### src/rtl/child_collector_pkg.sv
// Shared defaults, the source-tag type and the wrap-around index helper
// used by the child response collector.
package child_collector_pkg;

    localparam int NUM_CHILDREN_DEFAULT = 5;
    localparam int DATA_W_DEFAULT       = 16;
    localparam int CNT_W_DEFAULT        = 8;
    localparam int SRC_W_DEFAULT        = $clog2(NUM_CHILDREN_DEFAULT);

    // Widest index the collector supports (up to 16 children).
    localparam int IDX_W_MAX = 4;

    typedef logic [SRC_W_DEFAULT-1:0] src_idx_t;

    // Increment an index modulo n.
    function automatic logic [IDX_W_MAX-1:0] next_idx(
        input logic [IDX_W_MAX-1:0] idx,
        input int                   n
    );
        if (int'(idx) >= n - 1) begin
            return '0;
        end
        return idx + IDX_W_MAX'(1);
    endfunction

endpackage

### src/rtl/child_response_collector_rr_arbiter.sv
// Combinational round-robin arbiter: the first requester at or after ptr,
// wrapping modulo N, gets a one-hot grant while enable is high.
module rr_arbiter #(
    parameter  int N  = 5,
    localparam int IW = $clog2(N)
) (
    input  logic [N-1:0]  req,
    input  logic [IW-1:0] ptr,
    input  logic          enable,
    output logic [N-1:0]  grant,
    output logic [IW-1:0] grant_idx,
    output logic          grant_valid
);

    logic [IW-1:0] cand_idx [N];
    logic [N-1:0]  cand_req;

    // Candidate gi is the child sitting gi positions after the pointer.
    genvar gi;
    generate
        for (gi = 0; gi < N; gi++) begin : g_cand
            logic [IW:0] sum;
            assign sum          = {1'b0, ptr} + (IW+1)'(gi);
            assign cand_idx[gi] = (sum >= (IW+1)'(N)) ? IW'(sum - (IW+1)'(N)) : sum[IW-1:0];
            assign cand_req[gi] = req[cand_idx[gi]];
        end
    endgenerate

    // Scan from the farthest candidate down so the nearest one wins.
    always_comb begin
        grant       = '0;
        grant_idx   = '0;
        grant_valid = 1'b0;
        for (int k = N - 1; k >= 0; k--) begin
            if (enable && cand_req[k]) begin
                grant_idx   = cand_idx[k];
                grant_valid = 1'b1;
            end
        end
        if (grant_valid) begin
            grant[grant_idx] = 1'b1;
        end
    end

endmodule

### src/rtl/child_response_collector.sv
// Merges the response streams of NUM_CHILDREN children into one registered
// upstream stream tagged with the source child, with saturating beat counters.
module child_response_collector
    import child_collector_pkg::*;
#(
    parameter  int NUM_CHILDREN = NUM_CHILDREN_DEFAULT,
    parameter  int DATA_W       = DATA_W_DEFAULT,
    parameter  int CNT_W        = CNT_W_DEFAULT,
    localparam int SRC_W        = $clog2(NUM_CHILDREN)
) (
    input  logic                            clk,
    input  logic                            rst,
    input  logic [NUM_CHILDREN-1:0]         child_valid,
    input  logic [NUM_CHILDREN*DATA_W-1:0]  child_data,
    output logic [NUM_CHILDREN-1:0]         child_ready,
    output logic                            up_valid,
    output logic [DATA_W-1:0]               up_data,
    output logic [SRC_W-1:0]                up_src,
    input  logic                            up_ready,
    output logic [NUM_CHILDREN*CNT_W-1:0]   beat_cnt
);

    logic                    can_load;
    logic                    accept;
    logic [NUM_CHILDREN-1:0] grant;
    logic [SRC_W-1:0]        grant_idx;
    logic [IDX_W_MAX-1:0]    ptr_next_wide;
    logic [DATA_W-1:0]       child_data_arr [NUM_CHILDREN];

    logic                    up_valid_q, up_valid_d;
    logic [DATA_W-1:0]       up_data_q,  up_data_d;
    logic [SRC_W-1:0]        up_src_q,   up_src_d;
    logic [SRC_W-1:0]        rr_ptr_q,   rr_ptr_d;

    // The single output register may take a new beat when empty or draining.
    assign can_load = !up_valid_q || up_ready;

    rr_arbiter #(
        .N (NUM_CHILDREN)
    ) u_arb (
        .req         (child_valid),
        .ptr         (rr_ptr_q),
        .enable      (can_load && !rst),
        .grant       (grant),
        .grant_idx   (grant_idx),
        .grant_valid (accept)
    );

    assign child_ready   = grant;
    assign ptr_next_wide = next_idx(IDX_W_MAX'(grant_idx), NUM_CHILDREN);

    genvar gi;
    generate
        for (gi = 0; gi < NUM_CHILDREN; gi++) begin : g_child
            logic [CNT_W-1:0] cnt_q, cnt_d;

            assign child_data_arr[gi] = child_data[gi*DATA_W +: DATA_W];

            always_comb begin
                cnt_d = cnt_q;
                if (grant[gi] && (cnt_q != '1)) begin
                    cnt_d = cnt_q + CNT_W'(1);
                end
            end

            always_ff @(posedge clk) begin
                if (rst) begin
                    cnt_q <= '0;
                end else begin
                    cnt_q <= cnt_d;
                end
            end

            assign beat_cnt[gi*CNT_W +: CNT_W] = cnt_q;
        end
    endgenerate

    // A new accept overwrites the register even while the old beat drains.
    always_comb begin
        up_valid_d = up_valid_q;
        up_data_d  = up_data_q;
        up_src_d   = up_src_q;
        rr_ptr_d   = rr_ptr_q;
        if (accept) begin
            up_valid_d = 1'b1;
            up_data_d  = child_data_arr[grant_idx];
            up_src_d   = grant_idx;
            rr_ptr_d   = SRC_W'(ptr_next_wide);
        end else if (up_valid_q && up_ready) begin
            up_valid_d = 1'b0;
        end
    end

    always_ff @(posedge clk) begin
        if (rst) begin
            up_valid_q <= 1'b0;
            up_data_q  <= '0;
            up_src_q   <= '0;
            rr_ptr_q   <= '0;
        end else begin
            up_valid_q <= up_valid_d;
            up_data_q  <= up_data_d;
            up_src_q   <= up_src_d;
            rr_ptr_q   <= rr_ptr_d;
        end
    end

    assign up_valid = up_valid_q;
    assign up_data  = up_data_q;
    assign up_src   = up_src_q;

endmodule

### config.mk
export PLATFORM = ihp-sg13g2
export DESIGN_NAME = child_response_collector
export DESIGN_NICKNAME = d
export VERILOG_FILES = /design/src/rtl/child_collector_pkg.sv /design/src/rtl/child_response_collector_rr_arbiter.sv /design/src/rtl/child_response_collector.sv
export SDC_FILE = /design/constraint.sdc
export NUM_CORES = 1
export LEC_CHECK = 0
export ABC_CLOCK_PERIOD_IN_PS = 2700
export BUFFER_PORTS_ARGS = -buffer_cell sg13g2_buf_2
export CAP_MARGIN = 20
export CORE_ASPECT_RATIO = 1.5
export CORE_MARGIN = 20
export CORE_UTILIZATION = 58
export CTS_CLUSTER_SIZE = 5
export DETAILED_ROUTE_END_ITERATION = 16
export GPL_TIMING_DRIVEN = 0
export PLACE_DENSITY = 0.88
export RECOVER_POWER = 25
export SLEW_MARGIN = 25
export SYNTH_ARGS = -nofsm -noshare
export SYNTH_HDL_FRONTEND = slang
export SYNTH_SLANG_ARGS = --single-unit
### constraint.sdc
create_clock -name clk -period 2.7 [get_ports clk]
set_input_delay 0.135 -clock clk [delete_from_list [all_inputs] [get_ports clk]]
set_output_delay 0.135 -clock clk [all_outputs]
set_load 0.02 [all_outputs]
==> results of run 1 <==
[cell type report]
type                            count  area share
Buffer                             47     0.05424
Clock buffer                       17     0.06647
Clock inverter                      1   0.0004829
Inverter                           22     0.01094
Multi-Input combinational cell    424      0.4058
Sequential cell                    63      0.2738
Tie cell                           63     0.04056
Timing Repair Buffer              191      0.1478
[kinds of logic after synthesis]
kind of cell | synth area share
flops | 0.3685
buf+inv | 0.08775
compound gates | 0.1119
mux | 0.1018
xor+xnor | 0.01733
other cells | 0.0008666
simple gates | 0.3118
[final timing paths]
kind                         end  slack [ps]  depth (start not counted)
max reg2reg  g_child[3].cnt_q[3]         150                         16
max               child_ready[2]         110                         16
min                     up_valid         120                          3
min reg2reg            up_src[0]         300                          2
[power by group]
part / internal (mW) / switching, mW / total, mW
registers: 1.59 / 0.0895 / 1.68
clock network: 0.885 / 0.338 / 1.22
logic: 1.34 / 1.59 / 2.93
total: 3.81 / 2.02 / 5.84
[through the flow]
stage	cells	hold slack (ps)	power, mW
after detailed placement	799	297.6	4.429
final	828	123.7	5.836
after CTS	820	93.81	5.725
after floorplan	619	296.1	3.588
after global placement	768	291.3	4.208
after global routing	828	109.7	6.075
[registers in the layout (all words and copies together) (netlist names)]
register,count
g_child.cnt_q,40
rr_ptr_q,3
up_data,16
up_src,3
up_valid,1
[worst max-delay path: cells and delay by family, from the launching register on]
kind | cells | cell delay, ps
AO/OA/AOI/OAI | 3 | 530
buffers and inverters | 10 | 1120
flip-flops | 1 | 180
AND/OR/NAND/NOR | 3 | 330
[cell usage in the layout, fill, tap and decap left out, drive strengths merged]
master and instances:
dfrbpq 63, nor3 15, and2 20, or3 5, nand3b 3, or2 25, o21ai 23, nor4 12
nand2 49, buf 255, inv 23, or4 3, xnor2 4, and4 2, a21o 8, nand4 11
mux2 47, nor2b 14, a21oi 32, a221oi 10, nor2 43, xor2 6, nand3 36, a22oi 17
and3 10, nand2b 29, tiehi 63
[routing by layer]
layer | routed length, um | vias up | GRT usage
Metal1 | - | 2467 | -
Metal3 | 8377 | 335 | 0.1543
Metal5 | 37 | - | 0
Metal2 | 13070 | 2456 | 0.3500
Metal4 | 2038 | 7 | 0.01004
[timing repair]
item,CTS,global route
setup buffers,3,8
hold endpoints to repair,0,0
resized for setup,13,14
pin swaps,4,9
setup endpoints to repair,21,14
==> impl_metrics.csv, run 1 <==
group,metric,value,unit
placed_design,place.gp.congestion,0.5683,
finish,final_area,11270,um2
clocking,h-tree-depth,4,
finish,n_antenna_cell,0,
die,die_x,138.1,um
detailed_routing,drc_errors,0,
detailed_routing,drtAntennaViolNets,0,
synthesis,syn_area,8375,um2
finish,area_delta_synth_final,34.60,%
critical_path,cpPeakStageDelay,270,ps
timing,fin_crit_sh,0.9603,
critical_path,r2r-start,"rr_ptr_q[1]",
synthesis,synthTopCellsByArea,"dfrbpq_1 (37%), mux2_1 (10%), nand2_1 (4.2%)",
timing,drv_fanout,1,
pwr,vdd_drop_max,7.032,mV
finish,nNetsFinal,917,
timing,finalWorstSetupSlack,107.3,ps
global_routing,grt_usage,0.1209,
finish,final_layout_size_suffix_gt1_frac,0.2524,
detailed_routing,drt_wl_total,23520,um
placed_design,portBuffers,149,
clocking,clkSinkCount,63,
synthesis,ys_ff_latch,63,
timing,clock_skew,6.174,ps
critical_path,critPathArrivalTime,2460,ps
worst_hold_path,min-delay-start,"up_ready",
die,num_io_pins,153,
clocking,numCtsBuffers,17,
synthesis,yosysWarnings,1,
pwr,p_leak,265.9,nW
synthesis,yosysMostFrequentCell,"dfrbpq_1",
synthesis,yosys.area.top_type_share,0.3685,
placed_design,dp_hpwl,18740,um
status,status,"complete, but fails checks",
synthesis,synth.distinct_cells,41,
timing,layout_min_cycle_time,2593,ps
finish,fin_util,0.8015,
die,coreArea,14070,um2
die,start_util,0.5955,
placed_design,place_area,10400,um2
timing,fmax,0.3857,GHz
job,cap_violations,0,
detailed_routing,viasPerCell,6.359,
timing,worstMarginPinSlew,349.2,ps
critical_path,path_max_fanout,8,
detailed_routing,drt_iter0_markers,545,
finish,n_fill_cell,580,
critical_path,path_class,"flip-flop to primary output",
clocking,clkTransAtPathRegs,30,ps
clocking,clk-insertion-delay-late,290,ps
worst_hold_path,hold_class,"input pin to flip-flop",
critical_path,startpoint_type,"flip-flop",
critical_path,cp.required,2570,ps
synthesis,yosys.area.top_type,"dfrbpq_1",
finish,regArea,3086,um2
placed_design,dp_slack,-205.6,ps
detailed_routing,routedWlPerCell,28.41,um
detailed_routing,drt_pre_antenna_iters,5,
global_routing,grt_max_degree,17,
die,core.rowCount,38,
clocking,cts_tree,"built",
clocking,clockRootBuffer,"buf_8",
timing,setup_viol,0,
synthesis,synthTopCellsByCount,"dfrbpq_1 (63), nand2_1 (48), mux2_1 (47)",
die,dieArea,25850,um2
timing,hold_viol_final,0,
synthesis,syn_area_per_cell,15.04,um2
global_routing,grt.overflow.total,0,
critical_path,cp_cell_sequence,"buf_8 > buf_8 > buf_2 > buf_4 > buf_2 > nor3_2 > a21oi_1 > a221oi_1 > nor4_2 > o21ai_1 > buf_4 > buf_4 > buf_2 > buf_4 > nor2_1 > buf_2",
global_routing,grt_pass1_vias,4889,
timing,tns,0,ps
timing,slew-limit-headroom,0.8607,
global_routing,antenna_found_initial,0,
critical_path,setup.worst_path.start,"rr_ptr_q[1]",
status,failed_checks,"fanout limit",
finish,multiInputGateArea,4574,um2
clocking,clock_path_buffers,2,
clocking,holdBufCountCts,0,
timing,final-max-slew-violation-count,0,
detailed_routing,via_count,5265,
synthesis,ys.flop_type,"dfrbpq_1",
synthesis,synth_cells,557,
die,die_y,187.2,um
synthesis,seq_area_frac_synth,0.3685,
critical_path,crit_path_end_kind,"primary output",
critical_path,slowest_stage,"a221oi_1",
global_routing,grt_pass1_wl,34500,um
pwr,p_per_area,517.7,nW/um2
die,n_tap_cell,0,
(Power assumes the default switching activity.)
==> run 2: changes to the inputs <==
--- a/config.mk
+++ b/config.mk
@@ -14,9 +14,10 @@
 export CTS_CLUSTER_SIZE = 5
 export DETAILED_ROUTE_END_ITERATION = 16
 export GPL_TIMING_DRIVEN = 0
-export PLACE_DENSITY = 0.88
+export PLACE_DENSITY = 0.89
 export RECOVER_POWER = 25
 export SLEW_MARGIN = 25
 export SYNTH_ARGS = -nofsm -noshare
 export SYNTH_HDL_FRONTEND = slang
+export SYNTH_HIERARCHICAL = 1
 export SYNTH_SLANG_ARGS = --single-unit
==> run 2 against run 1 <==
Compared with the run above: clock skew fell by 2.0 ps; wire length fell by 4.1%; final area shrank 3.6%; worst hold slack got worse by 51 ps; global-route usage up 0.25 points; register-to-register slack worse by 30 ps; highest routed layer unchanged; worst setup slack better by 18 ps; clock power barely moved; sequential power fell by 6%; the flow still finishes with violations (fanout limit); critical endpoint is now up_data[9]; critical path depth up 2; utilization grew 1.2 points; largest cell class unchanged; combinational power fell by 28%; critical path type is now flip-flop to flip-flop.
==> impl_metrics.csv, run 2 <==
group,metric,value,unit
status,status,"complete, but fails checks",
status,failed_checks,"fanout limit",
detailed_routing,drt_pre_antenna_iters,5,
detailed_routing,drt_iter0_markers,429,
critical_path,r2r_cells,18,
critical_path,critPathCapture,"up_data[9]",
die,die_x,135.8,um
detailed_routing,drt_wl_total,22550,um
timing,clock_skew,4.159,ps
finish,final_layout_size_suffix_gt1_frac,0.2374,
detailed_routing,routedWlPerCell,27.74,um
global_routing,grt.overflow.total,0,
finish,nNetsFinal,902,
pwr,vdd_drop_max,7.913,mV
synthesis,synthTopCellsByArea,"dfrbpq_1 (39%), a21oi_1 (9.9%), mux2_1 (7.3%)",
die,n_tap_cell,0,
clocking,clock_path_buffers,2,
timing,worstMarginPinSlew,308.8,ps
clocking,clockRootBuffer,"buf_8",
timing,holdWs,73.18,ps
finish,largest_reg_flops,40,
global_routing,grt_pass1_vias,4821,
clocking,clkTransAtPathRegs,30,ps
clocking,h-tree-depth,4,
finish,fin_util,0.8138,
synthesis,seq_area_frac_synth,0.3862,
timing,hold_viol_final,0,
pwr,p_per_area,451.2,nW/um2
finish,regMostFlops,"g_child.cnt_q",
detailed_routing,drtAntennaViolNets,0,
synthesis,synth_cells,540,
finish,mostFrequentLayoutCell,"buf_2",
synthesis,ys.flop_type,"dfrbpq_1",
critical_path,cp.required,2860,ps
synthesis,synthSimpleGateAreaFrac,0.2511,
finish,multiInputGateArea,4380,um2
finish,area_delta_synth_final,36.03,%
timing,setup_viol,0,
synthesis,yosys.area.top_type,"dfrbpq_1",
timing,fmax,0.3883,GHz
detailed_routing,drc_errors,0,
critical_path,crit_path_end_kind,"flip-flop",
finish,n_antenna_cell,0,
worst_hold_path,hold_class,"input pin to flip-flop",
clocking,clk-insertion-delay-late,290,ps
critical_path,r2r_slack,120,ps
clocking,numCtsBuffers,17,
clocking,cts_tree,"built",
die,dieArea,24960,um2
die,core.rowCount,37,
finish,final_cell_mix,"buf_2 (144), a21oi_1 (87), buf_1 (72), dfrbpq_1 (63), tiehi (63)",
critical_path,path_class,"flip-flop to flip-flop",
placed_design,portBuffers,150,
detailed_routing,via_count,5165,
timing,drv_fanout,1,
critical_path,startpoint_type,"flip-flop",
synthesis,syn_area,7992,um2
die,coreArea,13360,um2
timing,fin_crit_sh,0.9537,
die,die_y,183.8,um
placed_design,place.gp.congestion,0.6322,
synthesis,synth.distinct_cells,40,
placed_design,dp_cells,782,
finish,layout.cells.non_filler,813,
global_routing,grt_usage,0.1234,
clocking,clkSinkCount,63,
critical_path,r2r-start,"rr_ptr_q[0]",
synthesis,yosys.area.top_type_share,0.3862,
global_routing,grt_pass1_wl,33600,um
synthesis,syn_area_per_cell,14.80,um2
die,num_io_pins,153,
synthesis,synth-compound-area-share,0.1920,
placed_design,dp_hpwl,17690,um
global_routing,grt_max_degree,17,
detailed_routing,viasPerCell,6.353,
synthesis,synth_mux_area_frac,0.09649,
timing,slew-limit-headroom,0.8768,
critical_path,path_max_fanout,8,
critical_path,r2r_end,"up_data[9]",
synthesis,synthTopCellsByCount,"a21oi_1 (87), dfrbpq_1 (63), o21ai_1 (50)",
die,start_util,0.5983,
synthesis,synth_xor_xnor_area_share,0.005449,
clocking,holdBufCountCts,0,
synthesis,ys_ff_latch,63,
synthesis,synth_comb_area_leader,"simple AND/OR/NAND/NOR gates",
finish,regArea,3086,um2
job,cap_violations,0,
critical_path,setup.worst_path.start,"rr_ptr_q[0]",
synthesis,yosysMostFrequentCell,"a21oi_1",
pwr,p_leak,240.0,nW
synthesis,yosysWarnings,4,
timing,final-max-slew-violation-count,0,
timing,rsz0062_at_grt,"yes",
finish,n_fill_cell,535,
timing,layout_min_cycle_time,2575,ps
global_routing,antenna_found_initial,0,
critical_path,critPathArrivalTime,2740,ps
[run 2: cell types whose count changed after synthesis, moves of 8 or more]
| cell | change |
|---|---|
| and3_1 | -8 |
| nor2b_1 | +11 |
| or2_1 | -21 |
| and4_1 | +9 |
| nand3_1 | -14 |
| nand2_1 | -16 |
| nand2b_1 | -12 |
| a21oi_1 | +56 |
| mux2_1 | -15 |
| o21ai_1 | +27 |
| nor3_1 | +17 |
[run 2: kinds of logic after synthesis]
group           count (synthesis)
buf+inv                        58
other cells                     1
mux                            37
compound gates                162
simple gates                  216
flops                          63
xor+xnor                        3
[run 2: what timing repair did]
action / in CTS / in global routing
endpoints found under the setup margin: 50 / 49
resized for setup: 6 / 13
setup buffers: 5 / 8
pin swaps: 3 / 11
[run 2: report_power, final]
part	internal, mW	switching (mW)
Sequential	1.50	0.0870
Clock	0.886	0.341
Combinational	0.941	1.15
[run 2: critical path, stage by stage (launching register included)]
cell and delay [ps]:
dfrbpq_1 230, buf_16 100, buf_2 120, nor2b_2 160
buf_4 150, a22oi_1 80, a221oi_1 200, buf_1 130
o21ai_1 70, a22oi_1 100, o21ai_1 70, and3_2 120
inv_1 80, buf_4 150, buf_4 110, buf_1 190
mux2_1 210, o21ai_1 100, a21oi_1 80
[run 2: worst min-delay path by stage]
| stage | start | to | slack, ps | depth (start not counted) |
|---|---|---|---|---|
| finish | rst | g_child[3].cnt_q[6] | 70 | 2 |
| global route | rst | g_child[3].cnt_q[4] | 70 | 2 |
| detailed placement | up_src[2] | up_src[2] | 300 | 2 |
| global placement | up_src[0] | up_src[0] | 290 | 2 |
| CTS | rst | g_child[3].cnt_q[4] | 60 | 2 |
| floorplan | child_data[64] | up_data[0] | 290 | 2 |
[run 2: stage by stage]
step                      cell area (um2)  setup slack (ps)  power (mW)  setup TNS [ps]
after floorplan                      8442             166.7       2.963               0
after global placement               9803            -140.1       3.423           -1800
after detailed placement            10020            -513.3       3.578          -13320
after CTS                           10840             29.46       4.860               0
after global routing                10870            -25.94       5.126          -103.0
final                               10870             125.0       4.906               0
[run 2: area by class of cell]
type / instances / area share
multi-input combinational: 418 / 0.4029
sequential: 63 / 0.2839
timing repair buffer: 193 / 0.1519
clock buffer: 17 / 0.06893
tie: 63 / 0.04206
buffer: 33 / 0.03705
inverter: 25 / 0.01285
clock inverter: 1 / 0.0005007
[run 2: layer usage]
layer   GRT usage  wire (um)
Metal2     0.3297      11200
Metal3     0.1724       9211
Metal5          0         23
Metal4   0.009665       2122
